$ cat src/rtl/rst_seq_ctrl.sv
// Reset sequencer: qualifies clock-generator lock, then releases peripheral and core resets in order.
// Optional lock-wait watchdog is built when RST_SEQ_LOCK_WDOG_EN is defined.
module rst_seq_ctrl #(
  parameter int unsigned SYNC_STAGES        = 2,
  parameter int unsigned LOCK_STABLE_CYCLES = 16,
  parameter int unsigned SEQ_GAP            = 4,
  parameter int unsigned SW_RST_CYCLES      = 8,
  parameter int unsigned CNT_W              = 8,
  parameter int unsigned WDOG_CYCLES        = 1024
) (
  input  logic             clk,
  input  logic             resetn,
  input  logic             locked,
  input  logic             sw_rst_req,
  output logic             rstn_periph,
  output logic             rstn_core,
  output logic             rst_busy,
  output logic [CNT_W-1:0] lock_lost_cnt,
  output logic             lock_timeout
);

  localparam int unsigned STAB_W = (LOCK_STABLE_CYCLES > 1) ? $clog2(LOCK_STABLE_CYCLES) : 1;
  localparam int unsigned GAP_W  = (SEQ_GAP > 1) ? $clog2(SEQ_GAP) : 1;
  localparam int unsigned SW_W   = (SW_RST_CYCLES > 1) ? $clog2(SW_RST_CYCLES) : 1;

  localparam logic [STAB_W-1:0] STAB_LAST = STAB_W'(LOCK_STABLE_CYCLES - 1);
  localparam logic [GAP_W-1:0]  GAP_LAST  = GAP_W'(SEQ_GAP - 1);
  localparam logic [SW_W-1:0]   SW_LAST   = SW_W'(SW_RST_CYCLES - 1);

  if (SYNC_STAGES < 2 || LOCK_STABLE_CYCLES < 1 || SEQ_GAP < 1 ||
      SW_RST_CYCLES < 1 || CNT_W < 1 || WDOG_CYCLES < 1) begin : g_param_check
    $error("rst_seq_ctrl: parameter out of range");
  end

  typedef enum logic [1:0] {
    WAIT_LOCK,
    GAP,
    RUN,
    SW_RST
  } state_e;

  state_e              state_q, state_d;
  logic [SYNC_STAGES-1:0] sync_q;
  logic                locked_s;
  logic [STAB_W-1:0]   stab_q, stab_d;
  logic [GAP_W-1:0]    gap_q, gap_d;
  logic [SW_W-1:0]     sw_q, sw_d;
  logic                periph_q, periph_d;
  logic                core_q, core_d;
  logic                busy_q;
  logic [CNT_W-1:0]    cnt_q, cnt_d;

  assign locked_s = sync_q[SYNC_STAGES-1];

  always_comb begin
    state_d  = state_q;
    stab_d   = stab_q;
    gap_d    = gap_q;
    sw_d     = sw_q;
    periph_d = periph_q;
    core_d   = core_q;
    cnt_d    = cnt_q;
    unique case (state_q)
      WAIT_LOCK: begin
        periph_d = 1'b0;
        core_d   = 1'b0;
        if (!locked_s) begin
          stab_d = '0;
        end else if (stab_q == STAB_LAST) begin
          periph_d = 1'b1;
          gap_d    = '0;
          state_d  = GAP;
        end else begin
          stab_d = stab_q + STAB_W'(1);
        end
      end
      GAP: begin
        if (!locked_s) begin
          periph_d = 1'b0;
          core_d   = 1'b0;
          stab_d   = '0;
          gap_d    = '0;
          state_d  = WAIT_LOCK;
        end else if (gap_q == GAP_LAST) begin
          core_d  = 1'b1;
          state_d = RUN;
        end else begin
          gap_d = gap_q + GAP_W'(1);
        end
      end
      RUN: begin
        // Lock loss takes priority over a coincident software request.
        if (!locked_s) begin
          periph_d = 1'b0;
          core_d   = 1'b0;
          stab_d   = '0;
          state_d  = WAIT_LOCK;
          if (cnt_q != '1) cnt_d = cnt_q + CNT_W'(1);
        end else if (sw_rst_req) begin
          periph_d = 1'b0;
          core_d   = 1'b0;
          sw_d     = '0;
          state_d  = SW_RST;
        end
      end
      SW_RST: begin
        periph_d = 1'b0;
        core_d   = 1'b0;
        if (!locked_s || sw_q == SW_LAST) begin
          stab_d  = '0;
          state_d = WAIT_LOCK;
        end else begin
          sw_d = sw_q + SW_W'(1);
        end
      end
      default: state_d = WAIT_LOCK;
    endcase
  end

  always_ff @(posedge clk or negedge resetn) begin
    if (!resetn) begin
      sync_q   <= '0;
      state_q  <= WAIT_LOCK;
      stab_q   <= '0;
      gap_q    <= '0;
      sw_q     <= '0;
      periph_q <= 1'b0;
      core_q   <= 1'b0;
      busy_q   <= 1'b1;
      cnt_q    <= '0;
    end else begin
      sync_q   <= {sync_q[SYNC_STAGES-2:0], locked};
      state_q  <= state_d;
      stab_q   <= stab_d;
      gap_q    <= gap_d;
      sw_q     <= sw_d;
      periph_q <= periph_d;
      core_q   <= core_d;
      busy_q   <= ~core_d;
      cnt_q    <= cnt_d;
    end
  end

  assign rstn_periph   = periph_q;
  assign rstn_core     = core_q;
  assign rst_busy      = busy_q;
  assign lock_lost_cnt = cnt_q;

`ifdef RST_SEQ_LOCK_WDOG_EN
  localparam int unsigned WDOG_W = $clog2(WDOG_CYCLES + 1);

  logic [WDOG_W-1:0] wdog_q, wdog_d;
  logic              timeout_q, timeout_d;

  // Count restarts on every entry into WAIT_LOCK and saturates at the limit.
  always_comb begin
    wdog_d    = wdog_q;
    timeout_d = timeout_q;
    if (state_d == WAIT_LOCK && state_q != WAIT_LOCK) begin
      wdog_d = '0;
    end else if (state_q == WAIT_LOCK && wdog_q != WDOG_W'(WDOG_CYCLES)) begin
      wdog_d = wdog_q + WDOG_W'(1);
      if (wdog_d == WDOG_W'(WDOG_CYCLES)) timeout_d = 1'b1;
    end
  end

  always_ff @(posedge clk or negedge resetn) begin
    if (!resetn) begin
      wdog_q    <= '0;
      timeout_q <= 1'b0;
    end else begin
      wdog_q    <= wdog_d;
      timeout_q <= timeout_d;
    end
  end

  assign lock_timeout = timeout_q;
`else
  assign lock_timeout = 1'b0;
`endif

endmodule
$ cat config.mk
export PLATFORM = ihp-sg13g2
export DESIGN_NAME = rst_seq_ctrl
export DESIGN_NICKNAME = d
export VERILOG_FILES = /design/src/rtl/rst_seq_ctrl.sv
export SDC_FILE = /design/constraint.sdc
export NUM_CORES = 1
export LEC_CHECK = 0
export ABC_AREA = 1
export CAP_MARGIN = 20
export CORE_MARGIN = 24
export CORE_UTILIZATION = 45
export CTS_CLUSTER_DIAMETER = 150
export DETAILED_ROUTE_END_ITERATION = 10
export DONT_BUFFER_PORTS = 1
export GPL_TIMING_DRIVEN = 0
export PLACE_DENSITY = 0.69
export REMOVE_ABC_BUFFERS = 1
export SLEW_MARGIN = 40
export SYNTH_ARGS = -nofsm -noshare
export SYNTH_HDL_FRONTEND = slang
export SYNTH_SLANG_ARGS = --single-unit
$ cat constraint.sdc
create_clock -name clk -period 0.99 [get_ports clk]
set_input_delay 0.1485 -clock clk [delete_from_list [all_inputs] [get_ports clk]]
set_output_delay 0.1485 -clock clk [all_outputs]
set_load 0.005 [all_outputs]
==> impl_metrics.csv, run 1 <==
group,metric,value,unit
yosys,synthFlopType,"dfrbpq_1",
clocking,cts_sinks,24,
yosys,ys_ff_latch,24,
power,comb_power_share,0.221,
global_routing,antenna_found_initial,0,
timing,fin_skew,13.6,ps
yosys,synth_commonest_cells,"nand2_1 (39), dfrbpq_1 (24), inv_1 (22), nand3_1 (13), o21ai_1 (10)",
setup_path,slowest_delay,240,ps
timing,tns,-0.311,ps
timing,hold_violations,0,
global_routing,grt_pass1_vias,1000,
layout,n_antenna_cell,0,
global_routing,grt_pass1_wl,6360,um
routing,drt_iter0_drc,93,
placement,dp_hpwl,2580,um
yosys,synth_area,2180,um2
layout,drive_gt1_frac,0.251,
yosys,synth_top_area_cell,"dfrbpq_1",
timing,fin_ws,-0.311,ps
yosys,synth_area_leaders,"dfrbpq_1 (54%), nand2_1 (13%), inv_1 (5.5%), nand3_1 (5.4%), o21ai_1 (4.2%)",
floorplanning,n_tap_cell,0,
routing,drc_errors,0,
power,p_sw_frac,0.263,
floorplanning,start_util,0.490,
status,status,"finished with violations",
power,p_switching,0.000709,W
flow_run,max_cap_viol_count,0,
clocking,clkTransAtPathRegs,80,ps
floorplanning,ioPinCount,16,
timing,period_needed,990,ps
clocking,clockBufferDepth,2,
setup_path,crit_chain,"nand2_2, nor3_2, nand4_1, buf_2, nand2_2, nand2_1, nand2_1",
placement,placed_area,2180,um2
timing,setup_violations,1,
layout,num-fill-cells,260,
power,p_leak,129,nW
clocking,clk_latency,220,ps
routing,vias,1047,
yosys,synth_top_cell_area_share,0.540,
global_routing,overflow,0,
clocking,cts_max_level,2,
setup_path,slowest_stage,"dfrbpq_2",
min_path,hold_class,"primary input to async pin",
timing,holdWs,25.6,ps
placement,portBuffers,0,
routing,drtAntennaViolNets,0,
routing,drt-total-wl,4160,um
power,power.share.sequential,0.665,
clocking,root_buffer,"buf_2",
yosys,ys_warn_count,1,
floorplanning,die_x,118,um
power,clock_power_share,0.114,
timing,period_share,1.00,
yosys,synth.yosys.seq_area_share,0.540,
global_routing,grt_max_degree,25,
setup_path,crit_required,1080,ps
floorplanning,die_h,118,um
timing,drv_slew,0,
status,violations,"setup timing",
timing,drv_fanout,0,
timing,tightest_slew,167,ps
yosys,synth.most_common_cell,"nand2_1",
timing,rsz0062_at_grt,"true",
routing,post_drt_wl_per_cell,23.8,um
power,ir_drop,0.00507,V
setup_path,end_kind,"register",
clocking,numCtsBuffers,5,
setup_path,start_kind,"register",
global_routing,grt_util_all_layers,0.0412,
setup_path,rr_worst_depth,7,
power,power,0.00270,W
routing,first_pass_iters,4,
layout,nets,181,
layout,final_area,2490,um2
timing,clock.fmax,1.01,GHz
floorplanning,dieArea,13800,um2
floorplanning,core_area,4440,um2
setup_path,worstPathArrival,1080,ps
yosys,syn_inst,147,
layout,area_growth,14.7,%
power,power_density,1080,nW/um2
clocking,cts_tree,"done",
setup_path,crit_type,"register to register",
timing,timing.slew.headroom,0.933,
floorplanning,rows,17,
power,p_int,0.00199,W
placement,gp_congestion,0.486,
yosys,yosys.cell_types.count,18,
routing,viasPerCell,5.98,
setup_path,worstPathMaxFanout,6,
yosys,syn_avg_cell_area,14.8,um2
[cells by family (layout without fill, tap and decap cells)]
| logic type | Yosys count | in the layout | share of synthesized area |
|---|---|---|---|
| and+or+nand+nor | 74 | 74 | 0.279 |
| DFF | 24 | 24 | 0.540 |
| xor gates and xnor gates | 5 | 5 | 0.0334 |
| buffers and inverters | 23 | 51 | 0.0584 |
| other | 1 | 1 | 0.00334 |
| AOI/OAI and AO/OA | 20 | 20 | 0.0850 |
[layout by cell type, fill, tap and decap left out]
master	count
buf_1	18
inv_2	4
xnor2_1	2
nand2_1	30
nor2_1	4
nor3_1	1
nand2_2	11
buf_4	1
o21ai_1	10
tielo	1
nand3_1	13
nor3_2	2
xor2_1	3
a21oi_2	1
a22oi_1	2
nor2b_1	4
dlygate4sd3_1	1
nand4_1	3
inv_1	18
buf_2	9
a21oi_1	7
dfrbpq_1	13
dfrbpq_2	11
nor2_2	5
nand2b_1	1
[final cells by class]
cell class / instances / area, um2 / area share
multi-input cells: 99 / 922 / 0.369
tie cells: 1 / 7.26 / 0.00291
flip-flops and latches: 24 / 1200 / 0.479
inverters: 22 / 127 / 0.0509
repair buffers: 24 / 198 / 0.0793
clock buffers: 5 / 45.4 / 0.0182
[worst paths after layout]
kind | from | endpoint | slack, ps
min in group clk | sw_rst_req | rstn_periph | 120
hold reg to reg | sync_q[0] | sync_q[1] | 210
setup / recovery | lock_lost_cnt[0] | lock_lost_cnt[1] | -0.3
setup reg to reg | lock_lost_cnt[0] | lock_lost_cnt[1] | -0.3
hold / removal | resetn | lock_lost_cnt[7] | 30
max in group asynchronous | resetn | rst_busy | 930
[through the flow]
stage                     utilization  cells  setup slack, ps
final                           0.562    175           -0.311
after detailed placement        0.490    147             -298
after floorplan                     -    146            -41.5
after global routing            0.562    175            -91.7
after global placement          0.488    146             -233
after CTS                       0.526    162            -7.25
[layer usage]
layer	routed length, um	up-vias	track usage	part of all wire
Metal1	-	543	-	-
Metal5	0	-	0	0
Metal2	2430	487	0.108	0.58
Metal3	1640	17	0.0622	0.39
Metal4	99	0	0	0.024
[critical path: cells and delay by family (launching register included)]
kind          cells  cell delay, ps
buf+inv           1             110
simple gates      6             530
flops             1             240
[state kept, by name (all words and copies together) (netlist names)]
signal and cells:
lock_lost_cnt 8, stab_q 4, sw_q 3, gap_q 2
state_q 2, sync_q 2, rst_busy 1, rstn_core 1
rstn_periph 1
[repair_timing]
action | in CTS | in global routing
endpoints found under the hold margin | 1 | 0
setup buffers | 9 | 14
hold buffers | 1 | 0
setup endpoints to repair | 14 | 18
cloned | 0 | 0
resized for setup | 8 | 25
pin swaps | 6 | 12
[power by group through the flow]
| stage | clock network, W | logic, W | registers [W] |
|---|---|---|---|
| 6_report | 0.000309 | 0.000595 | 0.00179 |
| 3_3_place_gp | 0 | 0.000416 | 0.00177 |
| 2_1_floorplan | 0 | 0.000365 | 0.00174 |
| 5_1_grt | 0.000364 | 0.000675 | 0.00181 |
| 4_1_cts | 0.000315 | 0.000493 | 0.00177 |
| 3_5_place_dp | 0 | 0.000445 | 0.00179 |
Note: power is estimated with default switching activity, not from simulation.
==> inputs of run 2 (changes only) <==
--- a/config.mk
+++ b/config.mk
@@ -8,12 +8,12 @@
 export ABC_AREA = 1
 export CAP_MARGIN = 20
 export CORE_MARGIN = 24
-export CORE_UTILIZATION = 45
+export CORE_UTILIZATION = 54
 export CTS_CLUSTER_DIAMETER = 150
 export DETAILED_ROUTE_END_ITERATION = 10
 export DONT_BUFFER_PORTS = 1
 export GPL_TIMING_DRIVEN = 0
-export PLACE_DENSITY = 0.69
+export PLACE_DENSITY = 0.8
 export REMOVE_ABC_BUFFERS = 1
 export SLEW_MARGIN = 40
 export SYNTH_ARGS = -nofsm -noshare
==> run 2 against run 1 <==
Against the previous run:
- the flow still finishes with violations (setup timing)
- hold slack better by 24 ps
- fmax hardly changed
- sequential cell count stayed put
- cell area is 3.5% lower
- combinational power is 16% lower
- critical path depth stayed put
- power is 5.1% lower
- non-clock buffer count is 8 lower
- setup slack hardly changed
- critical path type unchanged
==> impl_metrics.csv, run 2 (same netlist as run 1, synthesis figures left out) <==
group,metric,value,unit
clocking,cts_tree,"done",
timing,drv_slew,0,
floorplanning,core_area,3830,um2
setup_path,end_kind,"register",
layout,layout_common_cells,"nand2_1 (35), inv_1 (19), nand3_1 (13), dfrbpq_1 (13), dfrbpq_2 (11)",
floorplanning,dieArea,12400,um2
power,p_leak,100,nW
setup_path,worstPathMaxFanout,5,
timing,clock.fmax,1.01,GHz
timing,hold_violations,0,
global_routing,grt_max_degree,25,
power,power,0.00256,W
power,ir_drop,0.00662,V
routing,metal4RoutedLength,198,um
timing,fin_ws,-0.208,ps
floorplanning,rows,16,
clocking,root_buffer,"buf_2",
global_routing,grt_use_metal2,0.0990,
floorplanning,ioPinCount,16,
clocking,clockBufferDepth,2,
floorplanning,start_util,0.568,
routing,metal2_length,1880,um
global_routing,busiest_layer,"Metal2",
timing,fin_skew,7.72,ps
layout,n_antenna_cell,0,
setup_path,start_kind,"register",
setup_path,worstPathArrival,1050,ps
routing,first_pass_iters,4,
global_routing,metal4_usage,0,
layout,nets,173,
routing,viasPerCell,6.19,
global_routing,grt_util_metal3,0.0611,
timing,tightest_slew,157,ps
setup_path,crit_type,"register to register",
placement,dp_hpwl,2340,um
routing,vias,1033,
flow_run,max_cap_viol_count,0,
placement,gp_congestion,0.507,
timing,tns,-0.208,ps
routing,drtAntennaViolNets,0,
status,status,"finished with violations",
floorplanning,die_h,111,um
power,power_density,1060,nW/um2
clocking,clkTransAtPathRegs,70,ps
layout,area_growth,10.7,%
global_routing,grt_pass1_vias,951,
status,violations,"setup timing",
layout,num-fill-cells,200,
clocking,cts_max_level,2,
timing,period_share,1.00,
layout,largest_register_ffs,8,
global_routing,overflow,0,
global_routing,grt_pass1_wl,5410,um
clocking,numCtsBuffers,5,
timing,period_needed,990,ps
floorplanning,die_x,111,um
timing,setup_violations,1,
layout,drive_gt1_frac,0.216,
routing,post_drt_wl_per_cell,21.0,um
placement,portBuffers,0,
routing,drt_iter0_drc,62,
clocking,cts_sinks,24,
clocking,clk_latency,190,ps
global_routing,grt_util_all_layers,0.0389,
timing,rsz0062_at_grt,"true",
floorplanning,n_tap_cell,0,
routing,route.metal3.wl,1440,um
timing,drv_fanout,0,
timing,timing.slew.headroom,0.938,
global_routing,antenna_found_initial,0,
routing,drt-total-wl,3510,um
min_path,hold_class,"primary input to async pin",
setup_path,crit_required,1050,ps
layout,layout.cells.most_common,"nand2_1",
routing,drc_errors,0,
==> run 2: cell count changes in the layout (fill, tap and decap cells not counted), sizes merged <==
cell | previous run | this run
buf | 28 | 20
==> run 2: cell type report <==
| cell class | instances | area [um2] | share of cell area |
|---|---|---|---|
| repair buffers | 16 | 140 | 0.0580 |
| inverters | 22 | 125 | 0.0520 |
| clock buffers | 5 | 45.4 | 0.0188 |
| flip-flops and latches | 24 | 1200 | 0.497 |
| tie cells | 1 | 7.26 | 0.00301 |
| multi-input cells | 99 | 894 | 0.372 |
==> run 2: timing repair <==
| item | in CTS | in global routing |
|---|---|---|
| hold buffers | 1 | 0 |
| endpoints found under the setup margin | 12 | 17 |
| gates resized for setup | 6 | 18 |
| endpoints found under the hold margin | 1 | 0 |
| pin swaps | 4 | 6 |
| setup buffers | 7 | 8 |
==> run 2: power by group <==
group	total, W	internal, W	switching [W]
Sequential	0.00178	0.00163	0.000152
Clock	0.000279	0.000101	0.000178
Combinational	0.000498	0.000208	0.000290
Total	0.00256	0.00194	0.000620
==> run 2: path summary, 6_finish.rpt <==
check | start | endpoint | slack [ps] | cells after the start
worst max register to register | lock_lost_cnt[0] | lock_lost_cnt[7] | -0.2 | 7
worst min register to register | sync_q[0] | sync_q[1] | 200 | 0
min in group clk | sw_rst_req | sw_q[2] | 120 | 2
max in group asynchronous | resetn | rstn_periph | 910 | 0
worst min-delay path | resetn | lock_lost_cnt[1] | 50 | 0
worst max-delay path | lock_lost_cnt[0] | lock_lost_cnt[7] | -0.2 | 7
==> run 2: metal layers <==
metal	share of wire	up-vias
Metal5	0	-
Metal1	-	532
Metal2	0.53	461
Metal3	0.41	40
Metal4	0.056	0
==> run 2: critical path: stages, from the launching register on <==
cell and delay, ps:
dfrbpq_2 230, nand2_2 70, nor3_2 130, buf_1 120
nand2_2 70, nor2_2 80, nand2_2 70, o21ai_1 100
==> run 2: through the flow <==
step	utilization	hold WS (ps)	area, um2	instances	setup slack (ps)
3_3_place_gp	0.566	181	2170	146	-212
2_1_floorplan	-	181	2170	146	-41.5
6_report	0.628	49.9	2410	167	-0.208
5_1_grt	0.628	33.5	2410	167	-99.2
4_1_cts	0.603	52.6	2310	160	7.26
3_5_place_dp	0.568	181	2180	147	-273
==> inputs of run 3 (changes only) <==
--- a/config.mk
+++ b/config.mk
@@ -13,7 +13,7 @@
 export DETAILED_ROUTE_END_ITERATION = 10
 export DONT_BUFFER_PORTS = 1
 export GPL_TIMING_DRIVEN = 0
-export PLACE_DENSITY = 0.8
+export PLACE_DENSITY = 0.75
 export REMOVE_ABC_BUFFERS = 1
 export SLEW_MARGIN = 40
 export SYNTH_ARGS = -nofsm -noshare
==> run 3 against run 2 <==
Against the previous run:
- the flow still finishes with violations (setup timing)
- global-route usage is 0.27 points higher
- critical path type unchanged
- largest power group unchanged
- hold slack better by 0.69 ps
- cell area is 0.53% higher
- largest cell class unchanged
- routed wire length is 1.1% lower
- clock skew is 1.9 ps higher
- die area stayed put
- combinational power is 6.4% higher
==> impl_metrics.csv, run 3 (same netlist as run 1, synthesis figures left out) <==
group,metric,value,unit
status,status,"finished with violations",
status,violations,"setup timing",
global_routing,grt_util_all_layers,0.0416,
floorplanning,start_util,0.568,
clocking,cts_tree,"done",
clocking,cts_max_level,2,
timing,fin_skew,9.63,ps
setup_path,worstPathMaxFanout,6,
layout,drive_gt1_frac,0.195,
setup_path,rr_worst_depth,6,
floorplanning,dieArea,12400,um2
setup_path,crit_end,"lock_lost_cnt[2]",
layout,n_antenna_cell,0,
timing,tns,-57.2,ps
timing,rsz0062_at_grt,"true",
routing,drc_errors,0,
routing,post_drt_wl_per_cell,20.6,um
routing,drtAntennaViolNets,0,
global_routing,overflow,0,
layout,area_growth,11.3,%
clocking,clockBufferDepth,2,
floorplanning,die_x,111,um
placement,dp_hpwl,2460,um
power,power_density,1070,nW/um2
floorplanning,rows,16,
global_routing,grt_pass1_vias,967,
timing,hold_violations,0,
timing,fin_ws,-27.0,ps
placement,pre_cts_slack,-286,ps
layout,layout.cells.most_common,"nand2_1",
layout,nets,175,
timing,drv_slew,0,
global_routing,antenna_found_initial,0,
setup_path,reg2reg_slack,-30,ps
routing,vias,986,
timing,period_needed,1020,ps
clocking,cts_sinks,24,
min_path,hold_class,"primary input to async pin",
setup_path,end_kind,"register",
setup_path,crit_start,"lock_lost_cnt[0]",
placement,gp_congestion,0.498,
timing,period_share,1.03,
floorplanning,ioPinCount,16,
setup_path,regToRegStartpoint,"lock_lost_cnt[0]",
power,p_leak,98.5,nW
routing,viasPerCell,5.83,
timing,clock.fmax,0.983,GHz
floorplanning,die_h,111,um
flow_run,max_cap_viol_count,0,
setup_path,crit_required,1060,ps
clocking,root_buffer,"buf_2",
global_routing,grt_max_degree,25,
clocking,clk_latency,190,ps
timing,setup_violations,3,
setup_path,worstPathArrival,1090,ps
clocking,clkTransAtPathRegs,60,ps
setup_path,crit_type,"register to register",
layout,layout_common_cells,"nand2_1 (36), inv_1 (20), dfrbpq_1 (15)",
setup_path,r2r_end,"lock_lost_cnt[2]",
floorplanning,n_tap_cell,0,
clocking,numCtsBuffers,5,
timing,timing.slew.headroom,0.939,
routing,first_pass_iters,4,
routing,drt_iter0_drc,66,
setup_path,start_kind,"register",
timing,drv_fanout,0,
placement,portBuffers,0,
global_routing,grt_pass1_wl,5630,um
power,ir_drop,0.00595,V
timing,tightest_slew,153,ps
floorplanning,core_area,3830,um2
routing,drt-total-wl,3470,um
layout,largest_register_ffs,8,
==> run 3: metrics by stage <==
stage	hold slack, ps	instances	area [um2]	total power (W)	utilization
global route	16.9	169	2420	0.00274	0.632
floorplan	181	146	2170	0.00210	-
global placement	181	146	2170	0.00218	0.566
CTS	48.3	163	2330	0.00253	0.608
detailed placement	181	147	2180	0.00222	0.568
finish	50.6	169	2420	0.00259	0.632
==> run 3: routing by layer <==
layer | vias to the layer above | wire length, um | track usage | part of all wire
Metal4 | 0 | 93 | 0 | 0.027
Metal1 | 531 | - | - | -
Metal3 | 19 | 1540 | 0.0667 | 0.44
Metal2 | 436 | 1840 | 0.104 | 0.53
Metal5 | - | 0 | 0 | 0
==> run 3: power breakdown <==
part | internal (W) | switching [W] | total (W)
sequential | 0.00163 | 0.000158 | 0.00179
combinational | 0.000231 | 0.000300 | 0.000530
clock | 0.000101 | 0.000175 | 0.000276
total | 0.00196 | 0.000633 | 0.00259
==> run 3: area by class of cell <==
| class | instances | area [um2] |
|---|---|---|
| fillers | 198 | 1410 |
| flip-flops and latches | 24 | 1190 |
| multi-input cells | 99 | 900 |
| repair buffers | 18 | 152 |
| inverters | 22 | 123 |
| clock buffers | 5 | 45.4 |
| tie cells | 1 | 7.26 |
==> run 3: timing repair <==
| action | in CTS | in global routing |
|---|---|---|
| setup buffers | 10 | 8 |
| pin swaps | 6 | 8 |
| gates resized for setup | 6 | 16 |
| hold endpoints to repair | 1 | 0 |
| hold buffers | 1 | 0 |
| endpoints found under the setup margin | 14 | 17 |
==> run 3: worst min-delay path by stage <==
stage	slack, ps	from	endpoint
global route	20	resetn	stab_q[0]
global placement	180	locked	sync_q[0]
CTS	50	resetn	stab_q[0]
detailed placement	180	locked	sync_q[0]
floorplan	180	locked	sync_q[0]
finish	50	resetn	stab_q[0]
==> run 3: critical path, stage by stage (launching register included) <==
cell	delay (ps)
dfrbpq_2	230
nand2_2	90
nor3_2	150
nand4_1	170
buf_2	150
nand3_1	40
nand2_1	60
